### config.mk
export PLATFORM = ihp-sg13g2
export DESIGN_NAME = serial_adder_nbit
export DESIGN_NICKNAME = d
export VERILOG_FILES = /design/src/rtl/serial_adder_nbit.sv
export SDC_FILE = /design/constraint.sdc
export NUM_CORES = 1
export LEC_CHECK = 0
export ABC_AREA = 0
export BUFFER_PORTS_ARGS = -buffer_cell sg13g2_buf_1
export CAP_MARGIN = 25
export CORE_UTILIZATION = 35
export DETAILED_ROUTE_END_ITERATION = 16
export SETUP_SLACK_MARGIN = 0.1
export SYNTH_ARGS = -nofsm -noshare
export SYNTH_HDL_FRONTEND = slang
export SYNTH_SLANG_ARGS = --single-unit
### constraint.sdc
create_clock -name clk -period 1 [get_ports clk]
set_clock_uncertainty 0.05 [all_clocks]
set_input_delay 0.05 -clock clk [delete_from_list [all_inputs] [get_ports clk]]
set_output_delay 0.05 -clock clk [all_outputs]
set_load 0.05 [all_outputs]
### src/rtl/serial_adder_nbit.sv
// Multi-cycle adder: WIDTH-bit operands summed DIGIT bits per clock with a registered inter-digit carry.
// Optional macro SERIAL_ADDER_SUBTRACT_EN adds the Sub input and the Overflow output.
module serial_adder_nbit #(
   parameter int WIDTH = 16,
   parameter int DIGIT = 4
) (
   input  logic             clk,
   input  logic             reset,
   input  logic             Start,
   input  logic [WIDTH-1:0] A,
   input  logic [WIDTH-1:0] B,
   input  logic             Cin,
`ifdef SERIAL_ADDER_SUBTRACT_EN
   input  logic             Sub,
   output logic             Overflow,
`endif
   output logic             Busy,
   output logic             Done,
   output logic [WIDTH-1:0] Sum,
   output logic             Carry
);

   localparam int NDIG = WIDTH / DIGIT;
   localparam int CW   = (NDIG > 1) ? $clog2(NDIG) : 1;

   generate
      if (DIGIT < 1 || DIGIT > WIDTH || (WIDTH % DIGIT) != 0) begin : g_bad_digit
         $error("serial_adder_nbit: DIGIT must be in 1..WIDTH and divide WIDTH");
      end
   endgenerate

   typedef enum logic [1:0] {IDLE, RUN, DONE} state_t;

   state_t           state, state_nxt;
   logic [WIDTH-1:0] a_sh, b_sh, psum, psum_nxt;
   logic             carry_r;
   logic [CW-1:0]    cnt;
   logic [DIGIT-1:0] dsum;
   logic             dcarry;
   logic             last;

   assign last = (cnt == CW'(NDIG - 1));
   assign Busy = (state != IDLE);
   assign Done = (state == DONE);

   always_ff @(posedge clk) begin
      if (reset) state <= IDLE;
      else       state <= state_nxt;
   end

   always_comb begin
      state_nxt = state;
      case (state)
         IDLE:    if (Start) state_nxt = RUN;
         RUN:     if (last)  state_nxt = DONE;
         DONE:    state_nxt = IDLE;
         default: state_nxt = IDLE;
      endcase
   end

   // One digit slice; the result lands in the partial sum at the current digit slot.
   always_comb begin
      {dcarry, dsum} = {1'b0, a_sh[DIGIT-1:0]} + {1'b0, b_sh[DIGIT-1:0]}
                       + (DIGIT+1)'(carry_r);
      psum_nxt = psum;
      psum_nxt[cnt*DIGIT +: DIGIT] = dsum;
   end

`ifdef SERIAL_ADDER_SUBTRACT_EN
   logic a_msb, b_msb;
`endif

   always_ff @(posedge clk) begin
      if (reset) begin
         a_sh    <= '0;
         b_sh    <= '0;
         psum    <= '0;
         carry_r <= 1'b0;
         cnt     <= '0;
         Sum     <= '0;
         Carry   <= 1'b0;
`ifdef SERIAL_ADDER_SUBTRACT_EN
         a_msb    <= 1'b0;
         b_msb    <= 1'b0;
         Overflow <= 1'b0;
`endif
      end else begin
         case (state)
            IDLE: if (Start) begin
               a_sh <= A;
               cnt  <= '0;
               psum <= '0;
`ifdef SERIAL_ADDER_SUBTRACT_EN
               // Subtract as A + ~B + 1; Cin is irrelevant in that mode.
               b_sh    <= Sub ? ~B : B;
               carry_r <= Sub ? 1'b1 : Cin;
               a_msb   <= A[WIDTH-1];
               b_msb   <= Sub ? ~B[WIDTH-1] : B[WIDTH-1];
`else
               b_sh    <= B;
               carry_r <= Cin;
`endif
            end
            RUN: begin
               a_sh    <= a_sh >> DIGIT;
               b_sh    <= b_sh >> DIGIT;
               carry_r <= dcarry;
               cnt     <= cnt + CW'(1);
               psum    <= psum_nxt;
               if (last) begin
                  Sum   <= psum_nxt;
                  Carry <= dcarry;
`ifdef SERIAL_ADDER_SUBTRACT_EN
                  Overflow <= (a_msb == b_msb) && (psum_nxt[WIDTH-1] != a_msb);
`endif
               end
            end
            default: ;
         endcase
      end
   end

endmodule

# ---- After elaboration in Yosys (flattened, before gate mapping)
# Cells that the tools add are included.
dict set report totals {
  elab_cells 39
  regBits 70
  in_bits 36
  out_inout_bits 19
}
dict set report op_classes {
  n_reduce_logical 6
  add_sub_neg 4
  mux 14
  n_eq_ne 5
  n_shift 2
}
# cell n
set op_table {}
lappend op_table {{case mux 16 bit (2 select lines)} 3}
lappend op_table {{2-to-1 mux 16 bit} 3}
lappend op_table {{negator 4 -> 34 bit} 1}
lappend op_table {{variable shift 4 x 34 -> 16 bit, first input constant} 1}
lappend op_table {{indexed part select 4 x 34 -> 16 bit} 1}
lappend op_table {{bitwise mux 16 bit} 1}
lappend op_table {{case mux 2 bit (2 select lines)} 2}
lappend op_table {{2-to-1 mux 2 bit} 3}
lappend op_table {{AND reduction 2 bit} 3}
lappend op_table {{adder 4 x 4 -> 5 bit} 1}
lappend op_table {{adder 5 x 1 -> 5 bit} 1}
lappend op_table {{== test 2 bit, second input constant} 2}
lappend op_table {{inequality test 2 bit, second input constant} 2}
lappend op_table {{nonzero test 2 bit} 2}
lappend op_table {{adder 2 x 1 -> 2 bit, second input constant} 1}
lappend op_table {{== test 2 x 1 -> 1 bit, second input constant} 1}
lappend op_table {{logical NOT 2 bit} 1}
lappend op_table {{case mux 1 bit (2 select lines)} 1}
lappend op_table {{2-to-1 mux 1 bit} 1}

# ---- Longest topological paths before layout
# Gate-level depths: netlist of the first run.
dict set report depth {
  word_depth 5
  mapped_depth 7
  ltp_nobuf 5
}

# ---- Worst setup path before layout of the first run
# No wires, ideal clock.
dict set report synth_timing {
  kind {flip-flop to flip-flop}
  from {register state[1]}
  to {register Sum[10]}
  setup_time_ns 0.126
  t_required_ns 0.824
  synth_period_minus_slack_ns 1.080
  path_stages_with_launch 8
  arrival_ns 0.904
  n_path_buf 3
  slack_ns -0.080
  cell_sequence {dfrbpq_1 nand2b_1 buf_1 or2_1 buf_2 buf_1 nand2_1 a21oi_1}
}
dict set report synth_via {
  elab_chain_cells 2
}
# item line
set synth_rtl {}
lappend synth_rtl {{from (decl)} 34} ;# state_t state, state_nxt;
lappend synth_rtl {{from (signal assigned)} 48} ;# else state <= state_nxt;
lappend synth_rtl {{== test 2 x 1 -> 1 bit} 88} ;# case (state)
lappend synth_rtl {{AND reduction 2 bit (no source line)} -}
lappend synth_rtl {{to (signal assigned)} 111} ;# Sum <= psum_nxt;
lappend synth_rtl {{to (decl)} 19} ;# output logic [WIDTH-1:0] Sum,
# Every way passes these cells.
# A chain may end at the register's enable or synchronous reset.

# ---- Worst setup path in the final report of the first run
dict set report layout_timing {
  from {register state[0]}
  to {register cnt[1]}
}
dict set report layout_via {
  elab_chain_cells 3
  word_cells_on_any_way 6
  cone_classes {2 x eq/ne; 1 x mux; 3 x reduce/logical}
}
# item line
set layout_rtl {}
lappend layout_rtl {{== test 2 x 1 -> 1 bit or logical NOT 2 bit (tied branches)} 88}
lappend layout_rtl {{nonzero test 2 bit (no source line) or inequality test 2 bit (tied branches)} -}
lappend layout_rtl {{AND reduction 2 bit (no source line)} -}
lappend layout_rtl {{to (signal assigned)} 108} ;# cnt <= cnt + CW'(1);
lappend layout_rtl {{to (decl)} 37} ;# logic [CW-1:0] cnt;
# Several ways; a longest one is shown, not always the timed one.

==> reports/summary.txt, run 1 <==
Result of the run - finished with violations
Failing checks - fanout limit, setup timing
Multi-input logic area - 3020 sq um
Area of placed instances - 7510 sq um
Filler cell count in the final layout - 811
Max-cap viol count - 0
Area fraction of the dominant cell type after synthesis - 0.533
Gr ovfl total - 0
Tap cell count - 0
Fraction of final layout cells sized beyond drive strength 1 - 0.279
DR WL/cell - 23.3 microns
Hold Fails Final Rpt - 0
Clock root cell - buf_4
Port Buf Inserts - 54
HP Class - primary input to register
Area leader, netlist - dfrbpq_1
Nature of the critical path endpoint - register
Top achievable clock speed - 0.875 GHz
Highest ir drop seen on vdd - 15.4 mV
Via total after detailed routing - 3479
Source of the worst register-to-register timing path - state[0]$_SDFFE_PP0P_
Worst hold path startpoint - Start
Ys Warns - 1
Slew margin rel. - 0.907
Count of cell types in the netlist - 27
Number of global-route vias before repair - 3546
Core area - 16800 sq um
Number of H-tree levels - 4
Aggregate global-route resource usage - 0.0710
Cell types with the highest counts after synthesis - dfrbpq_1 (66), nor2_1 (66), nand2_1 (47), nor3_1 (30), a21oi_1 (28)
CTS tree - built
Lkg Pwr - 530 nW
Number of optimization iterations in the first detailed-route pass - 4
Register area - 3250 sq um
Final count of pins violating max slew - 0
Seq/Total Area, Yosys - 0.533
Die Area - 27800 sq um
Vias per Instance - 5.44
Total wire length after detailed routing - 14900 microns
Inst Count DP - 534
Wire length on Metal2 - 8540 microns
Initial core utilization - 0.360
Ports placed on the boundary - 55
Initial antenna violation count - 0
Final worst-path setup slack - -143 ps
Post-layout instance count excluding filler cells - 639
Critical path required time - 1140 ps
Mean post-synth cell area - 16.4 sq um
Setup tns final - -3510 ps
Final design instance area without fill - 9920 sq um
Maximum number of buffers from clock root to sink - 2
Insertion delay to the later sink of the worst-skew pair - 330 ps
Worst endpoint data arrival time - 1290 ps
Maximum fanout encountered on the critical timing path - 4
DRC violation count after routing - 0
Unrepaired setup endpoints after global routing - yes
Post-DP HPWL - 9170 microns
Amount of wire on Metal3 after detailed routing - 5650 microns
Setup WS pre-CTS - -200 ps
Net count reported at finish - 663
Remaining antenna violation count - 0
Final setup violation count - 64
Placement row count - 34
Weighted congestion reported at the end of routability-driven placement - 0.496
Number of clock sinks seen by CTS - 66
Wire length of the first global-routing pass - 22600 microns
Syn-to-layout area delta - 63.7%
Source of the critical timing path - state[0]$_SDFFE_PP0P_
DR iter-0 viols - 233
Leading post-synthesis cells by cell area - dfrbpq_1 (53%), nor2_1 (7.9%), mux2_1 (7.2%)
Worst-margin pin slew - 232 ps
Number of diodes added for antenna fixing - 0
Area of the mapped netlist - 6060 sq um
Critical setup path kind - register to register
Number of max-fanout violations in the final report - 1
Total Power Consumption - 6.87 mW
Gate Count Post-Synth - 369
Clock-pin slew on the worst setup and hold paths - 40 ps
Width of the die - 167 microns
Largest net degree at the start of global routing - 17
Post-synth top flop - dfrbpq_1
Period utilization - 1.14
Amount of wire on Metal4 after detailed routing - 723 microns
Ratio of total power to cell area - 692 nW/um^2
Num CTS Buffers - 17
Number of register bits inferred by synthesis - 66
Final critical delay including setup and external delays - 1140 ps
Chip height - 167 microns
Startpoint type of the worst setup path - register
Top routing layer in use - Metal4
-- sequential cells by signal (all words and copies together) (netlist names) --
register / flops
Sum: 16
a_sh: 16
b_sh: 16
psum: 12
cnt: 2
state: 2
Carry: 1
carry_r: 1
-- metal layers --
layer	GRT usage	up-vias
Metal1	-	1785
Metal2	0.191	1586
Metal3	0.101	108
Metal4	0.00278	0
Metal5	0	-
-- per-stage QoR --
stage,util,hold WS (ps)
after floorplan,-,114
after global placement,0.446,177
after detailed placement,0.446,185
after CTS,0.564,2.00
after global routing,0.589,61.2
final,0.589,66.7
-- final cells by class --
class	count	share of cell area
clock buffers	17	0.0395
tie cells	66	0.0483
clock inverters	14	0.00768
inverters	7	0.00567
repair buffers	198	0.268
multi-input cells	271	0.304
flip-flops and latches	66	0.327
-- critical path, cell delays in order (launching register included) --
cell,delay [ps]
dfrbpq_2,210
buf_8,80
o21ai_1,130
buf_1,110
buf_1,70
buf_2,80
buf_8,70
o21ai_1,90
a21oi_1,120
-- power by group --
part / internal, mW / switching, mW / total, mW
clock: 1.25 / 0.810 / 2.06
combinational: 0.553 / 0.465 / 1.02
sequential: 3.73 / 0.0629 / 3.79
-- cell families after synthesis --
family / synth area share
simple gates: 0.238
flops: 0.533
compound gates: 0.0996
buf+inv: 0.0365
mux: 0.0718
xor+xnor: 0.0192
other cells: 0.00120
-- placed cells by master, fill, tap and decap left out, types with 2 or more instances in the layout --
cell type | netlist | layout
a21oi_1 | 28 | 12
a21oi_2 | 0 | 16
a221oi_1 | 4 | 4
a22oi_1 | 14 | 14
buf_1 | 19 | 103
buf_16 | 0 | 11
buf_2 | 5 | 22
buf_8 | 0 | 43
dfrbpq_1 | 66 | 59
dfrbpq_2 | 0 | 7
dlygate4sd3_1 | 0 | 35
inv_1 | 7 | 19
mux2_1 | 24 | 24
nand2_1 | 47 | 19
nand2_2 | 0 | 28
nand3_1 | 18 | 18
nand3b_1 | 4 | 4
nor2_1 | 66 | 44
nor2_2 | 1 | 23
nor2b_1 | 3 | 2
nor3_1 | 30 | 11
nor3_2 | 1 | 20
nor4_1 | 2 | 2
o21ai_1 | 14 | 14
or2_2 | 1 | 2
tiehi | 1 | 66
xnor2_1 | 7 | 7
-- final timing paths --
kind	cells after the start	end	slack (ps)
max	8	cnt[1]$_SDFFE_PP0P_	-140
min	4	carry_r$_SDFFE_PP0P_	70
max reg2reg	8	cnt[1]$_SDFFE_PP0P_	-140
min reg2reg	2	Sum[1]$_SDFFE_PP0P_	240
-- repair_timing --
| action | CTS | global route |
|---|---|---|
| pin swaps | 42 | 34 |
| endpoints found under the setup margin | 67 | 68 |
| hold buffers | 34 | 1 |
| gates resized for setup | 101 | 60 |
| setup buffers | 30 | 9 |
| hold endpoints to repair | 35 | 1 |
(Power assumes the default switching activity.)
==> run 2: changes to the inputs <==
--- a/config.mk
+++ b/config.mk
@@ -10,4 +10,5 @@
 export CAP_MARGIN = 25
-export CORE_UTILIZATION = 35
+export CORE_UTILIZATION = 51
 export DETAILED_ROUTE_END_ITERATION = 16
+export PLACE_DENSITY = 0.78
 export SETUP_SLACK_MARGIN = 0.1
--- a/constraint.sdc
+++ b/constraint.sdc
@@ -4,2 +4,2 @@
 set_output_delay 0.05 -clock clk [all_outputs]
-set_load 0.05 [all_outputs]
+set_load 0.01 [all_outputs]
==> reports/summary.txt, run 2 (synthesis gave the netlist of run 1 again) <==
Total Power Consumption - 6.94 mW
Number of buffers and inverters on the critical path - 3
Insertion delay to the later sink of the worst-skew pair - 340 ps
Number of clock sinks seen by CTS - 66
Remaining antenna violation count - 0
CTS tree - built
Setup WS pre-CTS - -184 ps
Post-DP HPWL - 9090 microns
Gr ovfl total - 0
Number of max-fanout violations in the final report - 1
Total wire length after detailed routing - 19200 microns
Slew margin rel. - 0.907
Critical path required time - 1170 ps
Inst Count DP - 535
Core area - 11500 sq um
Longest individual stage delay on the worst path - 210 ps
DRC violation count after routing - 0
Syn-to-layout area delta - 60.0%
Tap cell count - 0
Fraction of final layout cells sized beyond drive strength 1 - 0.288
Critical Path Slowest Stage Cell - or4_1
Crit-path most repeated cell - buf_2
Vias per Instance - 6.36
Nature of the critical path endpoint - register
Period utilization - 1.26
Final design instance area without fill - 9700 sq um
DR WL/cell - 30.2 microns
Net count reported at finish - 662
Num CTS Buffers - 17
Hold Worst Slack - 73.9 ps
Hold Fails Final Rpt - 0
Startpoint type of the worst setup path - register
Lkg Pwr - 215 nW
Width of the die - 144 microns
Area of placed instances - 7480 sq um
Placement row count - 28
Chip height - 144 microns
Worst endpoint data arrival time - 1430 ps
Cells along the critical path - a22oi_1, buf_2, buf_2, buf_1, a221oi_1, or4_1, o21ai_1, a21oi_1
Number of optimization iterations in the first detailed-route pass - 4
Unrepaired setup endpoints after global routing - yes
Maximum fanout encountered on the critical timing path - 4
Ports placed on the boundary - 55
Die Area - 20700 sq um
Critical setup path kind - register to register
Commonest non-fill, non-tap cell in the layout - buf_1
Setup tns final - -7090 ps
HP Class - primary input to register
Post-layout instance count excluding filler cells - 638
Number of global-route vias before repair - 3536
Clock root cell - buf_4
Number of H-tree levels - 4
Initial antenna violation count - 0
Worst-margin pin slew - 234 ps
Ratio of total power to cell area - 716 nW/um^2
Wire length of the first global-routing pass - 23100 microns
DR iter-0 viols - 357
Number of diodes added for antenna fixing - 0
Via total after detailed routing - 4060
Clock-pin slew on the worst setup and hold paths - 40 ps
Final count of pins violating max slew - 0
Aggregate global-route resource usage - 0.0986
Max-cap viol count - 0
Top library cells by usage in the layout, fill and taps aside - buf_1 (99), tiehi (66), dfrbpq_1 (58)
Initial core utilization - 0.528
Weighted congestion reported at the end of routability-driven placement - 0.491
Final critical delay including setup and external delays - 1260 ps
Maximum number of buffers from clock root to sink - 2
Highest ir drop seen on vdd - 17.6 mV
Top delay family on crit path - compound AO/OA/AOI/OAI gates
Top Registers - Sum (16), a_sh (16), b_sh (16)
Result of the run - finished with violations
Final setup violation count - 67
Final worst-path setup slack - -261 ps
Core utilization of the finished layout - 0.845
Largest net degree at the start of global routing - 17
Port Buf Inserts - 54
Failing checks - fanout limit, setup timing
Top achievable clock speed - 0.793 GHz
-- run 2: cell types whose count changed in the layout (fill, tap and decap cells not counted), moves of 2 or more --
cell / change
buf_16: -7
buf_2: +7
buf_4: +6
nor3_1: -5
nor3_2: +5
buf_1: -4
nand2_1: +4
nand2_2: -4
buf_8: -2
-- run 2: worst paths after layout --
| path | slack, ps | from | end | depth (start not counted) |
|---|---|---|---|---|
| min reg2reg | 250 | Sum[8]$_SDFFE_PP0P_ | Sum[8]$_SDFFE_PP0P_ | 2 |
| min | 70 | Start | carry_r$_SDFFE_PP0P_ | 4 |
| max reg2reg | -260 | carry_r$_SDFFE_PP0P_ | carry_r$_SDFFE_PP0P_ | 8 |
| max | -260 | carry_r$_SDFFE_PP0P_ | carry_r$_SDFFE_PP0P_ | 8 |
-- run 2: area by class of cell --
class	count	area, sq um
timing repair buffer	197	2400
inverter	7	63.5
clock buffer	17	392
fill	330	1790
sequential	66	3250
multi-input combinational	271	3040
clock inverter	14	76.2
tie	66	479
-- run 2: worst min-delay path, stage by stage --
cell and delay [ps]:
buf_1 110, o21ai_1 80, a22oi_1 100, a21oi_1 90
-- run 2: per-layer routing --
| layer | track usage | routed length, microns | vias to the layer above |
|---|---|---|---|
| Metal4 | 0.00924 | 2620 | 4 |
| Metal5 | 0 | 13 | - |
| Metal3 | 0.135 | 7100 | 341 |
| Metal1 | - | - | 1783 |
| Metal2 | 0.268 | 9520 | 1932 |
-- run 2: power by group --
group | switching [mW] | internal [mW]
Combinational | 0.526 | 0.507
Clock | 0.861 | 1.25
Sequential | 0.0723 | 3.73
-- run 2: repair_timing --
item,4_1_cts,5_1_grt
pin swaps,29,54
hold buffers,34,0
setup buffers,15,23
resized for setup,31,119
endpoints found under the hold margin,35,0
gates cloned,0,0
endpoints found under the setup margin,67,68
==> run 3: changes to the inputs <==
ABC_AREA = 1   (was 0)
SKIP_CTS_REPAIR_TIMING = 1   (was not set)
==> reports/summary.txt, run 3 <==
Post-DP HPWL - 9160 microns
Critical path required time - 1160 ps
Hold Worst Slack - -119 ps
Final count of pins violating max slew - 0
Switching part of the total - 0.203
Leading post-synthesis cells by cell area - dfrbpq_1 (55%), a21oi_1 (12%), o21ai_1 (6.7%)
Clock-pin slew on the worst setup and hold paths - 40 ps
Syn-to-layout area delta - 57.7%
Number of global-route vias before repair - 3014
Lkg Pwr - 198 nW
Critical Path Slowest Stage Cell - dfrbpq_2
Via total after detailed routing - 3647
Fraction of final layout cells sized beyond drive strength 1 - 0.227
Worst endpoint data arrival time - 1420 ps
Die Area - 20100 sq um
Portion of total power attributed to combinational logic - 0.149
Total wire length after detailed routing - 16200 microns
Share of power burned in the clock network - 0.302
Crit path depth - 10
Maximum fanout encountered on the critical timing path - 4
Wire length on Metal2 - 8840 microns
Commonest non-fill, non-tap cell in the layout - buf_1
Most numerous cell in the Yosys netlist - a21oi_1
Max-cap viol count - 0
Result of the run - finished with violations
CTS tree - built
Number of H-tree levels - 4
Mean post-synth cell area - 15.8 sq um
DR iter-0 viols - 372
Width of the die - 142 microns
Cell types with the highest counts after synthesis - a21oi_1 (79), dfrbpq_1 (66), o21ai_1 (43), nand2_1 (36), nor2b_1 (32)
Highest ir drop seen on vdd - 11.3 mV
Placement row count - 27
Count of cell types in the netlist - 19
DRC violation count after routing - 0
DR WL/cell - 25.7 microns
Largest net degree at the start of global routing - 17
Inst Count DP - 539
Post-synth top flop - dfrbpq_1
Setup WS pre-CTS - -120 ps
Area of the mapped netlist - 5830 sq um
Ports placed on the boundary - 55
Internal Power - 5.50 mW
Top achievable clock speed - 0.792 GHz
Number of register bits inferred by synthesis - 66
NetSw - 1.40 mW
Chip height - 142 microns
Post-layout instance count excluding filler cells - 630
Weighted congestion reported at the end of routability-driven placement - 0.501
Aggregate global-route resource usage - 0.0823
Number of buffers and inverters on the critical path - 1
Ys Warns - 1
Final worst-path setup slack - -263 ps
Cells along the critical path - nor2_2, o21ai_1, nand2_1, nand2_2, nand2_2, nand3_1, buf_1, nand3_1, nand3_1, a21oi_1
Top library cells by usage in the layout, fill and taps aside - buf_1 (106), tiehi (66), dfrbpq_1 (62)
Unrepaired setup endpoints after global routing - yes
Initial core utilization - 0.536
Area leader, netlist - dfrbpq_1
Top Registers - Sum (16), a_sh (16), b_sh (16)
Hold Fails Final Rpt - 1
Port Buf Inserts - 54
Area fraction of the dominant cell type after synthesis - 0.555
Setup tns final - -5470 ps
Nature of the critical path endpoint - register
Amount of wire on Metal4 after detailed routing - 1310 microns
Failing checks - hold timing, fanout limit, setup timing
Final critical delay including setup and external delays - 1260 ps
Wire length of the first global-routing pass - 18300 microns
Number of optimization iterations in the first detailed-route pass - 4
Critical setup path kind - register to register
Core area - 10900 sq um
Final setup violation count - 58
Gate Count Post-Synth - 368
Num CTS Buffers - 17
Vias per Instance - 5.79
Worst-margin pin slew - 197 ps
Remaining antenna violation count - 0
Seq/Total Area, Yosys - 0.555
Proportion of power drawn by flip-flops and latches - 0.549
Tap cell count - 0
Amount of wire on Metal3 after detailed routing - 6050 microns
Worst Hold Path Cells - 2
Number of diodes added for antenna fixing - 0
Initial antenna violation count - 0
Crit-path most repeated cell - nand3_1
Gr ovfl total - 0
Core utilization of the finished layout - 0.845
Depth of the worst register-to-register path - 10
Startpoint type of the worst setup path - register
Longest individual stage delay on the worst path - 200 ps
HP Class - primary input to register
Slew margin rel. - 0.921
Number of clock sinks seen by CTS - 66
Top delay family on crit path - simple AND/OR/NAND/NOR gates
Ratio of total power to cell area - 752 nW/um^2
Period utilization - 1.26
Insertion delay to the later sink of the worst-skew pair - 340 ps
Number of max-fanout violations in the final report - 1
Net count reported at finish - 654
Maximum number of buffers from clock root to sink - 2
Clock root cell - buf_4
[run 3: cell types whose count changed after synthesis, moves of 7 or more]
cell,change
a21oi_1,+51
inv_1,+15
mux2_1,-24
nand2_1,-11
nand2b_1,+8
nand3_1,-7
nor2_1,-49
nor2b_1,+29
nor3_1,-30
o21ai_1,+29
[run 3: kinds of logic after synthesis]
family                 share of synthesized area
AO/OA/AOI/OAI                              0.207
AND/OR/NAND/NOR                            0.165
flip-flops                                 0.555
buffers and inverters                     0.0570
XOR/XNOR                                  0.0149
other                                    0.00125
[run 3: power groups by stage]
| stage | Combinational, mW | Clock (mW) | Sequential, mW |
|---|---|---|---|
| 4_1_cts | 0.639 | 2.06 | 3.78 |
| 6_report | 1.03 | 2.09 | 3.79 |
| 3_5_place_dp | 0.635 | 0 | 3.81 |
| 2_1_floorplan | 0.372 | 0 | 3.80 |
| 5_1_grt | 1.10 | 2.21 | 3.80 |
| 3_3_place_gp | 0.615 | 0 | 3.81 |
[run 3: cell type report]
cell class | instances | area [sq um]
inverter | 27 | 169
sequential | 66 | 3240
clock inverter | 14 | 76.2
multi-input combinational | 252 | 2530
timing repair buffer | 188 | 2310
fill | 342 | 1690
clock buffer | 17 | 392
tie | 66 | 479
[run 3: final timing paths]
| kind | startpoint | end | slack (ps) |
|---|---|---|---|
| min | reset | carry_r$_SDFFE_PP0P_ | -120 |
| min reg2reg | Sum[12]$_SDFFE_PP0P_ | Sum[12]$_SDFFE_PP0P_ | 240 |
| max reg2reg | b_sh[0]$_SDFFE_PP0P_ | psum[11]$_SDFFE_PP0P_ | -260 |
| max | b_sh[0]$_SDFFE_PP0P_ | psum[11]$_SDFFE_PP0P_ | -260 |
[run 3: metrics by stage]
step           cell area (sq um)  power, mW
2_1_floorplan               6330       4.18
3_3_place_gp                7250       4.42
3_5_place_dp                7250       4.45
4_1_cts                     7720       6.48
5_1_grt                     9190       7.10
6_report                    9190       6.91
[run 3: worst reg2reg max path: stages, from the launching register on]
cell	delay, ps
dfrbpq_2	200
nor2_2	70
o21ai_1	100
nand2_1	60
nand2_2	60
nand2_2	50
nand3_1	180
buf_1	130
nand3_1	60
nand3_1	90
a21oi_1	80
[run 3: metal layers]
layer	vias up	GRT usage	share of wire
Metal2	1721	0.214	0.55
Metal4	0	0	0.081
Metal1	1729	-	-
Metal3	197	0.125	0.37
Metal5	-	0	0
